### config.mk
export PLATFORM = ihp-sg13g2
export DESIGN_NAME = sorted_stream_emitter
export DESIGN_NICKNAME = d
export VERILOG_FILES = /design/src/rtl/sorted_stream_emitter.sv
export SDC_FILE = /design/constraint.sdc
export NUM_CORES = 1
export LEC_CHECK = 0
export ABC_CLOCK_PERIOD_IN_PS = 2200
export BUFFER_PORTS_ARGS = -buffer_cell sg13g2_buf_2
export CAP_MARGIN = 0
export CORE_UTILIZATION = 50
export CTS_BUF_LIST = sg13g2_buf_2
export CTS_CLUSTER_DIAMETER = 200
export CTS_CLUSTER_SIZE = 5
export DETAILED_ROUTE_END_ITERATION = 7
export GPL_ROUTABILITY_DRIVEN = 0
export HOLD_SLACK_MARGIN = 0.08
export PLACE_DENSITY = 0.72
export SYNTH_ARGS = -nofsm -noshare
export SYNTH_HDL_FRONTEND = slang
export SYNTH_SLANG_ARGS = --single-unit
### constraint.sdc
create_clock -name clk -period 2.2 [get_ports clk]
set_input_delay 0.11 -clock clk [delete_from_list [all_inputs] [get_ports clk]]
set_output_delay 0.11 -clock clk [all_outputs]
set_load 0.005 [all_outputs]
### src/rtl/sorted_stream_emitter.sv
// Output stage for the N-input sorting/median networks: captures one sorted vector per handshake,
// streams it out beat by beat (all elements or the median only) and self-checks its ordering.
module sorted_stream_emitter #(
  parameter int unsigned N     = 11,
  parameter int unsigned W     = 32,
  parameter int unsigned CNT_W = 16
) (
  input  logic                  clk,
  input  logic                  rst,
  input  logic                  in_valid,
  output logic                  in_ready,
  input  logic [N-1:0][W-1:0]   sort,
  input  logic                  median_only,
  output logic                  out_valid,
  input  logic                  out_ready,
  output logic [W-1:0]          out_data,
  output logic [3:0]            out_index,
  output logic                  out_last,
  output logic                  order_err,
  output logic [CNT_W-1:0]      err_count
);

  localparam logic [3:0] MedIdx  = 4'(N / 2);
  localparam logic [3:0] LastIdx = 4'(N - 1);

  typedef enum logic [0:0] {StIdle, StEmit} state_e;

  state_e               state_q, state_d;
  logic [N-1:0][W-1:0]  buffer_q;
  logic [3:0]           index_q;
  logic                 last_q;
  logic                 order_err_q;
  logic [CNT_W-1:0]     err_count_q;

  logic                 capture;
  logic                 final_xfer;
  logic                 viol;

  // Any descending neighbour pair means the upstream network misbehaved.
  always_comb begin
    viol = 1'b0;
    for (int i = 0; i < int'(N) - 1; i++) begin
      if (sort[i] > sort[i+1]) viol = 1'b1;
    end
  end

  // State register
  always_ff @(posedge clk) begin
    if (rst) state_q <= StIdle;
    else     state_q <= state_d;
  end

  // Next-state logic
  always_comb begin
    state_d = state_q;
    unique case (state_q)
      StIdle: if (capture) state_d = StEmit;
      StEmit: if (final_xfer && !capture) state_d = StIdle;
      default: state_d = StIdle;
    endcase
  end

  // Output / handshake logic; in_ready opens on the final beat so frames run back to back.
  always_comb begin
    out_valid  = (state_q == StEmit);
    final_xfer = out_valid && out_ready && last_q;
    in_ready   = !rst && ((state_q == StIdle) || final_xfer);
    capture    = in_valid && in_ready;
  end

  // Datapath
  always_ff @(posedge clk) begin
    if (rst) begin
      buffer_q    <= '0;
      index_q     <= '0;
      last_q      <= 1'b0;
      order_err_q <= 1'b0;
      err_count_q <= '0;
    end else if (capture) begin
      buffer_q    <= sort;
      index_q     <= median_only ? MedIdx : 4'd0;
      last_q      <= median_only;
      order_err_q <= viol;
      if (viol && (err_count_q != '1)) err_count_q <= err_count_q + 1'b1;
    end else if (out_valid && out_ready) begin
      if (last_q) begin
        index_q     <= '0;
        last_q      <= 1'b0;
        order_err_q <= 1'b0;
      end else begin
        index_q <= index_q + 4'd1;
        last_q  <= ((index_q + 4'd1) == LastIdx);
      end
    end
  end

  always_comb begin
    out_data = '0;
    for (int i = 0; i < int'(N); i++) begin
      if (index_q == 4'(i)) out_data = buffer_q[i];
    end
  end

  assign out_index = index_q;
  assign out_last  = last_q;
  assign order_err = order_err_q;
  assign err_count = err_count_q;

endmodule
; Yosys cells after proc, flatten, opt, wreduce, memory -nomap -nowiden
; Cells that the tools add are included.
[classes]
n_addsub = 2
mul = 0
n_div = 0
n_lt_le_gt_ge = 10
n_eq_ne = 12
shift = 0
muxes = 34
n_bitwise = 1
n_reduce_logical = 14
[op_table]
columns = op, n
row1 = two-way mux 32 bit, 11
row2 = greater-than comparator 32 bit, 10
row3 = two-way mux 1 bit, 18
row4 = "adder 16 x 1 -> 16 bit, second input constant", 1
row5 = "== test 4 x 3 -> 1 bit, second input constant", 4
row6 = "== test 4 bit, second input constant", 4
row7 = "!= test 16 bit, second input constant", 1
row8 = two-way mux 4 bit, 3
row9 = "== test 4 x 2 -> 1 bit, second input constant", 2
row10 = logical AND 1 bit, 6
row11 = "adder 4 x 1 -> 4 bit, second input constant", 1
row12 = "== test 4 x 1 -> 1 bit, second input constant", 1
row13 = logical NOT 4 bit, 1
row14 = AND reduction 2 bit, 2
row15 = nonzero test 2 bit, 2
row16 = two-way mux 3 bit, 1
row17 = logical NOT 1 bit, 2
row18 = case mux 1 bit (2 select lines), 1
row19 = logical OR 1 bit, 1
row20 = NOT 1 bit, 1
[totals]
reg_bits = 375
latch_bits = 0
ram_bits = 0
rom_bits = 0
in_bits = 357
output_inout_bits = 56
elab_cells = 89
mem_count = 0

; Longest topological paths before layout
; Gate-level depths: netlist of run 1.
[logic_depth]
word_depth = 13
depth_mapped = 14
ltp_nobuf = 11

; Worst setup path after synthesis of run 1
; OpenSTA, ideal clock, no wires.
[synth_path]
path_kind = input to register
startpoint = in sort[191] in the netlist's numbering
endpoint = reg err_count_q[4], in the netlist err_count[4]
setup_ps = 122
arrival_time_ps = 1738
t_required_ps = 2078
slack_ps = 340
cell_stages = 13
n_path_buf = 2
cell_sequence = buf_16 or2_1 a221oi_1 and4_1 nand4_1 nor4_2 and4_1 and4_1 nand4_1 or2_2 buf_2 nand3_1 mux2_1
[synth_via]
elab_chain_len = 9
elab_cells_between_ends = 10
cone_classes = order compare (2) / mux (6) / reduce/logical (2)
[synth_rtl]
columns = item, line
row1 = from (decl), 12  ; input logic [N-1:0][W-1:0] sort,
row2 = greater-than comparator 32 bit, 43  ; if (sort[i] > sort[i+1]) viol = 1'b1;
row3 = two-way mux 1 bit, 43
row4 = two-way mux 1 bit (*) (5 in a row), 43
row5 = logical AND 1 bit (*), 84  ; if (viol && (err_count_q != '1)) err_count_q <= err_count_q + 1'b1;
row6 = AND reduction 2 bit (no line) (*), --
row7 = to (signal assigned), 84
row8 = to (decl), 33  ; logic [CNT_W-1:0] err_count_q;
; Every way passes the cells marked *; elsewhere a longest branch is shown, timed or not.
; A chain may end at the register's enable or synchronous reset.

; Final worst setup path of run 1
[layout_path]
startpoint = in sort[246] in the netlist's numbering
endpoint = reg err_count_q[6], in the netlist err_count[6]
[layout_via]
elab_chain_len = 7
elab_cells_between_ends = 8
cone_classes = order compare (2) / mux (4) / reduce/logical (2)
[layout_rtl]
columns = item, line
row1 = greater-than comparator 32 bit, 43
row2 = two-way mux 1 bit, 43
row3 = two-way mux 1 bit (*) (3 in a row), 43
row4 = logical AND 1 bit (*), 84
row5 = AND reduction 2 bit (no line) (*), --
; Marked as above.

==> results.sh, run 1 <==
export IMPL_outcome="finished, violations left"
export IMPL_failed_checks="max-fanout violations, negative setup slack"
export IMPL_postSynthAreaPerCell_um2=13.6
export IMPL_timing_max_transition_violations_final=0
export IMPL_routed_wl_per_cell_um=30.8
export IMPL_number_of_clock_buffers_inserted_by_tritoncts=92
export IMPL_cts_htree_levels=4
export IMPL_yosysSeqAreaShare_pct=39.4
export IMPL_clk_insertion_delay_late_ns=0.57
export IMPL_power_report_internal_total_mw=11.9
export IMPL_timing_hold_ws_ns=0.145
export IMPL_crit_type="in2reg"
export IMPL_via_count=30100
export IMPL_grt_antenna_before_repair=1
export IMPL_timing_hold_worst_path_depth=4
export IMPL_die_width_um=341
export IMPL_switching_power_summed_over_all_nets_mw=3.41
export IMPL_power_share_combinational_pct=18.4
export IMPL_power_static_leakage_nw=2310
export IMPL_share_seq_of_total_power_pct=64.8
export IMPL_io_buffers=412
export IMPL_synth_most_common_cell="sg13g2_nand2_1"
export IMPL_number_of_placement_rows=80
export IMPL_final_critical_path_setup_slack_ns=-0.0367
export IMPL_final_core_occ_pct=66.6
export IMPL_synthTopCellsByArea="sg13g2_dfrbpq_1, sg13g2_o21ai_1, sg13g2_nand2_1"
export IMPL_relSlewSlack_pct=86.7
export IMPL_synth_ff_latch_count=375
export IMPL_dr_wl_metal3_mm=55.9
export IMPL_detailedPlace_worstSlack_ns=-0.216
export IMPL_clkPwrFrac_pct=16.8
export IMPL_synth_largest_area_cell="sg13g2_dfrbpq_1"
export IMPL_design_final_nets=5126
export IMPL_rsz_0062_raised_after_global_routing="yes"
export IMPL_worst_min_delay_path_category="in2reg"
export IMPL_totalWireLength_mm=147
export IMPL_globalRoute_totalOverflow=0
export IMPL_via_count_of_the_first_global_routing_pass=27500
export IMPL_timing_clock_skew_ns=0.0417
export IMPL_grt_max_degree=17
export IMPL_ir_drop_mv=10.0
export IMPL_yosysWarnings=1
export IMPL_setup_viol=8
export IMPL_placeableCoreArea_um2=92300
export IMPL_num_antenna_cells=0
export IMPL_route_detailed_drc=0
export IMPL_fp_dieH_um=341
export IMPL_dpl_hpwl_mm=115
export IMPL_clock_sinks=375
export IMPL_via_per_inst=6.30
export IMPL_start_util_pct=50.6
export IMPL_ys_dominant_reg_cell="sg13g2_dfrbpq_1"
export IMPL_clockBufferDepth=3
export IMPL_number_of_optimization_iterations_in_the_first_detailed_route_pass=5
export IMPL_worst_ep_required_time_ns=2.63
export IMPL_timing_final_crit_share_pct=102
export IMPL_global_route_wire_length_before_repair_mm=207
export IMPL_power_density_nw_per_um2=249
export IMPL_drt_iter0_drc=2945
export IMPL_grt_usage_pct=15.6
export IMPL_worst_reg2reg_setup_slack_ns=0.19
export IMPL_hold_viol_final=0
export IMPL_crit_fanout=8
export IMPL_clock_pin_slew_of_the_registers_on_the_worst_case_setup_and_hold_paths_ns=0.06
export IMPL_post_synth_instance_area_um2=46700
export IMPL_synth_distinct_cells=41
export IMPL_synth_top_cells_by_count="sg13g2_nand2_1, sg13g2_o21ai_1, sg13g2_dfrbpq_1"
export IMPL_highest_attainable_clock_frequency_mhz=447
export IMPL_detail_route_antenna_nets=0
export IMPL_timing_critical_path_from_type="primary input"
export IMPL_max_cap_viol_count=0
export IMPL_min_period_ns=2.24
export IMPL_cts_root_buffer_cell="sg13g2_buf_2"
export IMPL_layout_drive_gt1_share_pct=13.3
export IMPL_synth_largest_type_area_fraction_pct=39.4
export IMPL_critPathArrivalTime_ns=2.67
export IMPL_drv_fanout=1
export IMPL_area_delta_synth_final_pct=31.7
export IMPL_netSwitchingFraction_pct=22.3
export IMPL_design_portCount=413
export IMPL_die_area_um2=116000
export IMPL_wl_metal4_mm=16.2
export IMPL_fill_cells=4712
export IMPL_count_of_mapped_cells_out_of_synthesis=3430
export IMPL_tritoncts="done"
export IMPL_r2r_worst_path_cells=10
export IMPL_timing_critical_path_to_type="register"
export IMPL_tightest_slew_ns=0.334
export IMPL_tapCellCount=0
export IMPL_routedLengthmetal2_mm=74.7
metrics by stage:
step / instance area [um2] / total power [mW] / instances / setup TNS (ns)
final: 61500 / 15.3 / 4772 / -0.175
after global routing: 61500 / 15.8 / 4772 / -0.676
after CTS: 59600 / 15.0 / 4654 / 0
after detailed placement: 52700 / 12.3 / 4193 / -2.20
after global placement: 52700 / 12.2 / 4193 / -1.92
after floorplan: 49400 / 11.4 / 3804 / 0
worst max-delay path, stage by stage:
cell	delay, ns
sg13g2_dlygate4sd3_1	0.36
sg13g2_buf_2	0.12
sg13g2_inv_1	0.07
sg13g2_a22oi_1	0.19
sg13g2_nand2_1	0.11
sg13g2_nor3_1	0.18
sg13g2_buf_2	0.17
sg13g2_and4_1	0.22
sg13g2_a221oi_1	0.12
sg13g2_a221oi_1	0.17
sg13g2_buf_2	0.14
sg13g2_or4_1	0.15
sg13g2_o21ai_1	0.15
sg13g2_buf_8	0.13
sg13g2_nor3_2	0.09
sg13g2_mux2_1	0.18
metal layers:
metal   share of wire, %  global-route usage (%)  vias to the layer above
Metal1                 -                       -                    14200
Metal2                51                    41.7                    13900
Metal3                38                    21.2                     1874
Metal4                11                    1.72                       44
Metal5              0.10                       0                        -
power groups by stage:
stage	combinational (mW)	clock, mW	sequential (mW)
floorplan	1.44	0	9.95
global placement	2.17	0	10.1
finish	2.82	2.57	9.92
global route	3.05	2.81	9.93
CTS	2.61	2.51	9.92
detailed placement	2.19	0	10.1
path summary, 6_finish.rpt:
path,end,startpoint
min reg2reg,buffer_q[255],buffer_q[255]
max reg2reg,err_count[5],err_count[2]
min,buffer_q[88],sort[88]
max,err_count[6],sort[246]
cells by family after synthesis:
kind of cell	count (synthesis)	synth area share, %
AOI/OAI and AO/OA	817	17.4
xor gates and xnor gates	190	5.91
buffers and inverters	582	9.44
DFF	375	39.4
muxes	8	0.311
other	1	0.0156
and+or+nand+nor	1457	27.6
cell type report:
| cell class | instances | area [um2] | area share (%) |
|---|---|---|---|
| timing repair buffer | 1302 | 14700 | 24.0 |
| clock buffer | 97 | 880 | 1.43 |
| sequential | 375 | 18400 | 29.9 |
| tie | 375 | 2720 | 4.43 |
| inverter | 151 | 833 | 1.35 |
| multi-input combinational | 2472 | 23900 | 38.9 |
cell usage in the layout, fill, tap and decap left out, types with 98 or more instances in the layout:
master	n
sg13g2_buf_2	563
sg13g2_nand2_1	543
sg13g2_o21ai_1	482
sg13g2_dlygate4sd3_1	459
sg13g2_tiehi	375
sg13g2_dfrbpq_1	371
sg13g2_buf_1	349
sg13g2_nand2b_1	202
sg13g2_a22oi_1	189
sg13g2_nand3_1	182
sg13g2_nor2b_1	158
sg13g2_inv_1	145
sg13g2_xnor2_1	98
flip-flops by register name, summed over array words and instances, names as in the netlist:
name and count:
out_index 4, out_last 1, err_count 16, out_valid 1
buffer_q 352, order_err 1
timing repair:
action                                 CTS  global route
cloned                                   0             0
hold buffers                           363            96
resized for setup                       12            37
pin swaps                                2            12
endpoints found under the hold margin  374            98
setup buffers                            1            22
setup endpoints to repair               29            45
(Power assumes the default switching activity.)
==> run 2, diff against run 1 <==
ABC_CLOCK_PERIOD_IN_PS = 2900   (was 2200)
clock period = 2.9 ns   (was 2.2 ns; I/O delays follow)
==> results.sh, run 2 (synthesized netlist as in run 1, its figures left out) <==
export IMPL_route_detailed_drc=0
export IMPL_fin_setup_tns_ns=0
export IMPL_timing_max_transition_violations_final=0
export IMPL_die_area_um2=116000
export IMPL_num_antenna_cells=0
export IMPL_dpl_hpwl_mm=114
export IMPL_crit_fanout=8
export IMPL_final_critical_path_setup_slack_ns=0.122
export IMPL_layout_area_seq_um2=18400
export IMPL_final_core_occ_pct=63.2
export IMPL_worst_min_delay_path_category="in2reg"
export IMPL_critPathArrivalTime_ns=3.18
export IMPL_via_count=28700
export IMPL_detailedPlace_worstSlack_ns=-0.0557
export IMPL_placed_insts=4041
export IMPL_globalRoute_totalOverflow=0
export IMPL_post_cts_resized_instances=0
export IMPL_drv_fanout=1
export IMPL_hold_viol_final=0
export IMPL_timing_clock_skew_ns=0.0350
export IMPL_totalWireLength_mm=143
export IMPL_relSlewSlack_pct=72.1
export IMPL_min_period_ns=2.78
export IMPL_io_buffers=412
export IMPL_highest_attainable_clock_frequency_mhz=360
export IMPL_cts_setup_buffers=0
export IMPL_grt_usage_pct=15.5
export IMPL_critical_path_max_stage_delay_ns=0.39
export IMPL_finish_instance_area_um2=58400
export IMPL_r2r_start="err_count[1]"
export IMPL_worstPathCellList="dlygate4sd3_1 > buf_2 > inv_1 > a22oi_1 > nand2_1 > nor3_1 > and4_1 > a221oi_1 > a221oi_1 > or4_1 > o21ai_1 > buf_1 > nor4_2 > mux2_1"
export IMPL_area_delta_synth_final_pct=25.1
export IMPL_setup_viol=0
export IMPL_cts_root_buffer_cell="sg13g2_buf_2"
export IMPL_fp_dieH_um=341
export IMPL_final_common_cell="sg13g2_nand2_1"
export IMPL_ir_drop_mv=4.44
export IMPL_fin_cells=4508
export IMPL_power_static_leakage_nw=2430
export IMPL_rsz_0062_raised_after_global_routing="no"
export IMPL_worstHoldStart="sort[330]"
export IMPL_worst_ep_required_time_ns=3.30
export IMPL_design_final_nets=4862
export IMPL_outcome="finished, violations left"
export IMPL_drt_iter0_drc=2693
export IMPL_layout_drive_gt1_share_pct=12.4
export IMPL_via_count_of_the_first_global_routing_pass=27000
export IMPL_crit_type="in2reg"
export IMPL_power_density_nw_per_um2=196
export IMPL_number_of_clock_buffers_inserted_by_tritoncts=92
export IMPL_detail_route_antenna_nets=0
export IMPL_clock_pin_slew_of_the_registers_on_the_worst_case_setup_and_hold_paths_ns=0.07
export IMPL_worst_setup_path_startpoint="sort[246]"
export IMPL_routed_wl_per_cell_um=31.6
export IMPL_design_portCount=413
export IMPL_die_width_um=341
export IMPL_tightest_slew_ns=0.701
export IMPL_max_cap_viol_count=0
export IMPL_timing_critical_path_to_type="register"
export IMPL_clock_sinks=375
export IMPL_timing_critical_path_from_type="primary input"
export IMPL_tapCellCount=0
export IMPL_clk_insertion_delay_late_ns=0.54
export IMPL_number_of_placement_rows=80
export IMPL_via_per_inst=6.37
export IMPL_design_power_total_mw=11.5
export IMPL_cts_htree_levels=4
export IMPL_global_route_wire_length_before_repair_mm=206
export IMPL_failed_checks="max-fanout violations"
export IMPL_start_util_pct=50.6
export IMPL_placeableCoreArea_um2=92300
export IMPL_multiInputGateArea_um2=23900
export IMPL_highest_delay_cell_along_the_critical_path="sg13g2_nor3_1"
export IMPL_fill_cells=4971
export IMPL_timing_hold_ws_ns=0.168
export IMPL_ctsHoldBuffers=358
export IMPL_crit_path_frequent_cell="sg13g2_a221oi_1"
export IMPL_grt_max_degree=17
export IMPL_clockBufferDepth=3
export IMPL_tritoncts="done"
export IMPL_largest_reg_flops=352
export IMPL_detailed_place_area_um2=51500
export IMPL_highest_count_cells_in_the_layout_ignoring_fill_and_taps="sg13g2_nand2_1, sg13g2_buf_2, sg13g2_o21ai_1"
export IMPL_top_register="buffer_q"
export IMPL_grt_antenna_before_repair=1
export IMPL_number_of_optimization_iterations_in_the_first_detailed_route_pass=5
export IMPL_timing_final_crit_share_pct=95.8
-- run 2: changes by cell type in the layout (fill, tap and decap cells not counted), moves of 4 or more --
cell,previous run,this run
sg13g2_dfrbpq_2,4,0
sg13g2_dfrbpq_1,371,375
sg13g2_dlygate4sd3_1,459,370
sg13g2_buf_2,563,522
sg13g2_buf_4,21,0
sg13g2_buf_1,349,242
sg13g2_buf_8,7,1
-- run 2: area by class of cell --
cell class | count | area share [%]
Inverter | 151 | 1.42
Multi-Input combinational cell | 2472 | 40.9
Timing Repair Buffer | 1038 | 20.0
Tie cell | 375 | 4.66
Clock buffer | 97 | 1.51
Sequential cell | 375 | 31.5
-- run 2: worst paths after layout --
path / to / slack, ns / cells past startpoint
worst max-delay path: err_count[3] / 0.12 / 14
worst min-delay path: buffer_q[330] / 0.17 / 4
worst max register to register: err_count[3] / 0.85 / 10
worst min register to register: buffer_q[191] / 0.30 / 2
-- run 2: critical path, delay by kind of cell --
| kind | cells | cell delay [ns] |
|---|---|---|
| AND/OR/NAND/NOR | 5 | 1.27 |
| AO/OA/AOI/OAI | 4 | 0.79 |
| buffers and inverters | 4 | 0.76 |
| multiplexers | 1 | 0.20 |
-- run 2: report_power, final --
part	internal [mW]	switching, mW
sequential	7.35	0.169
combinational	0.905	1.08
clock	0.657	1.30
total	8.91	2.55
-- run 2: layer usage --
layer	global-route usage [%]	wire length [um]	up-vias
Metal1	-	-	13700
Metal3	21.3	55500	1611
Metal5	0.0971	416	-
Metal4	1.97	14900	36
Metal2	40.7	71800	13400
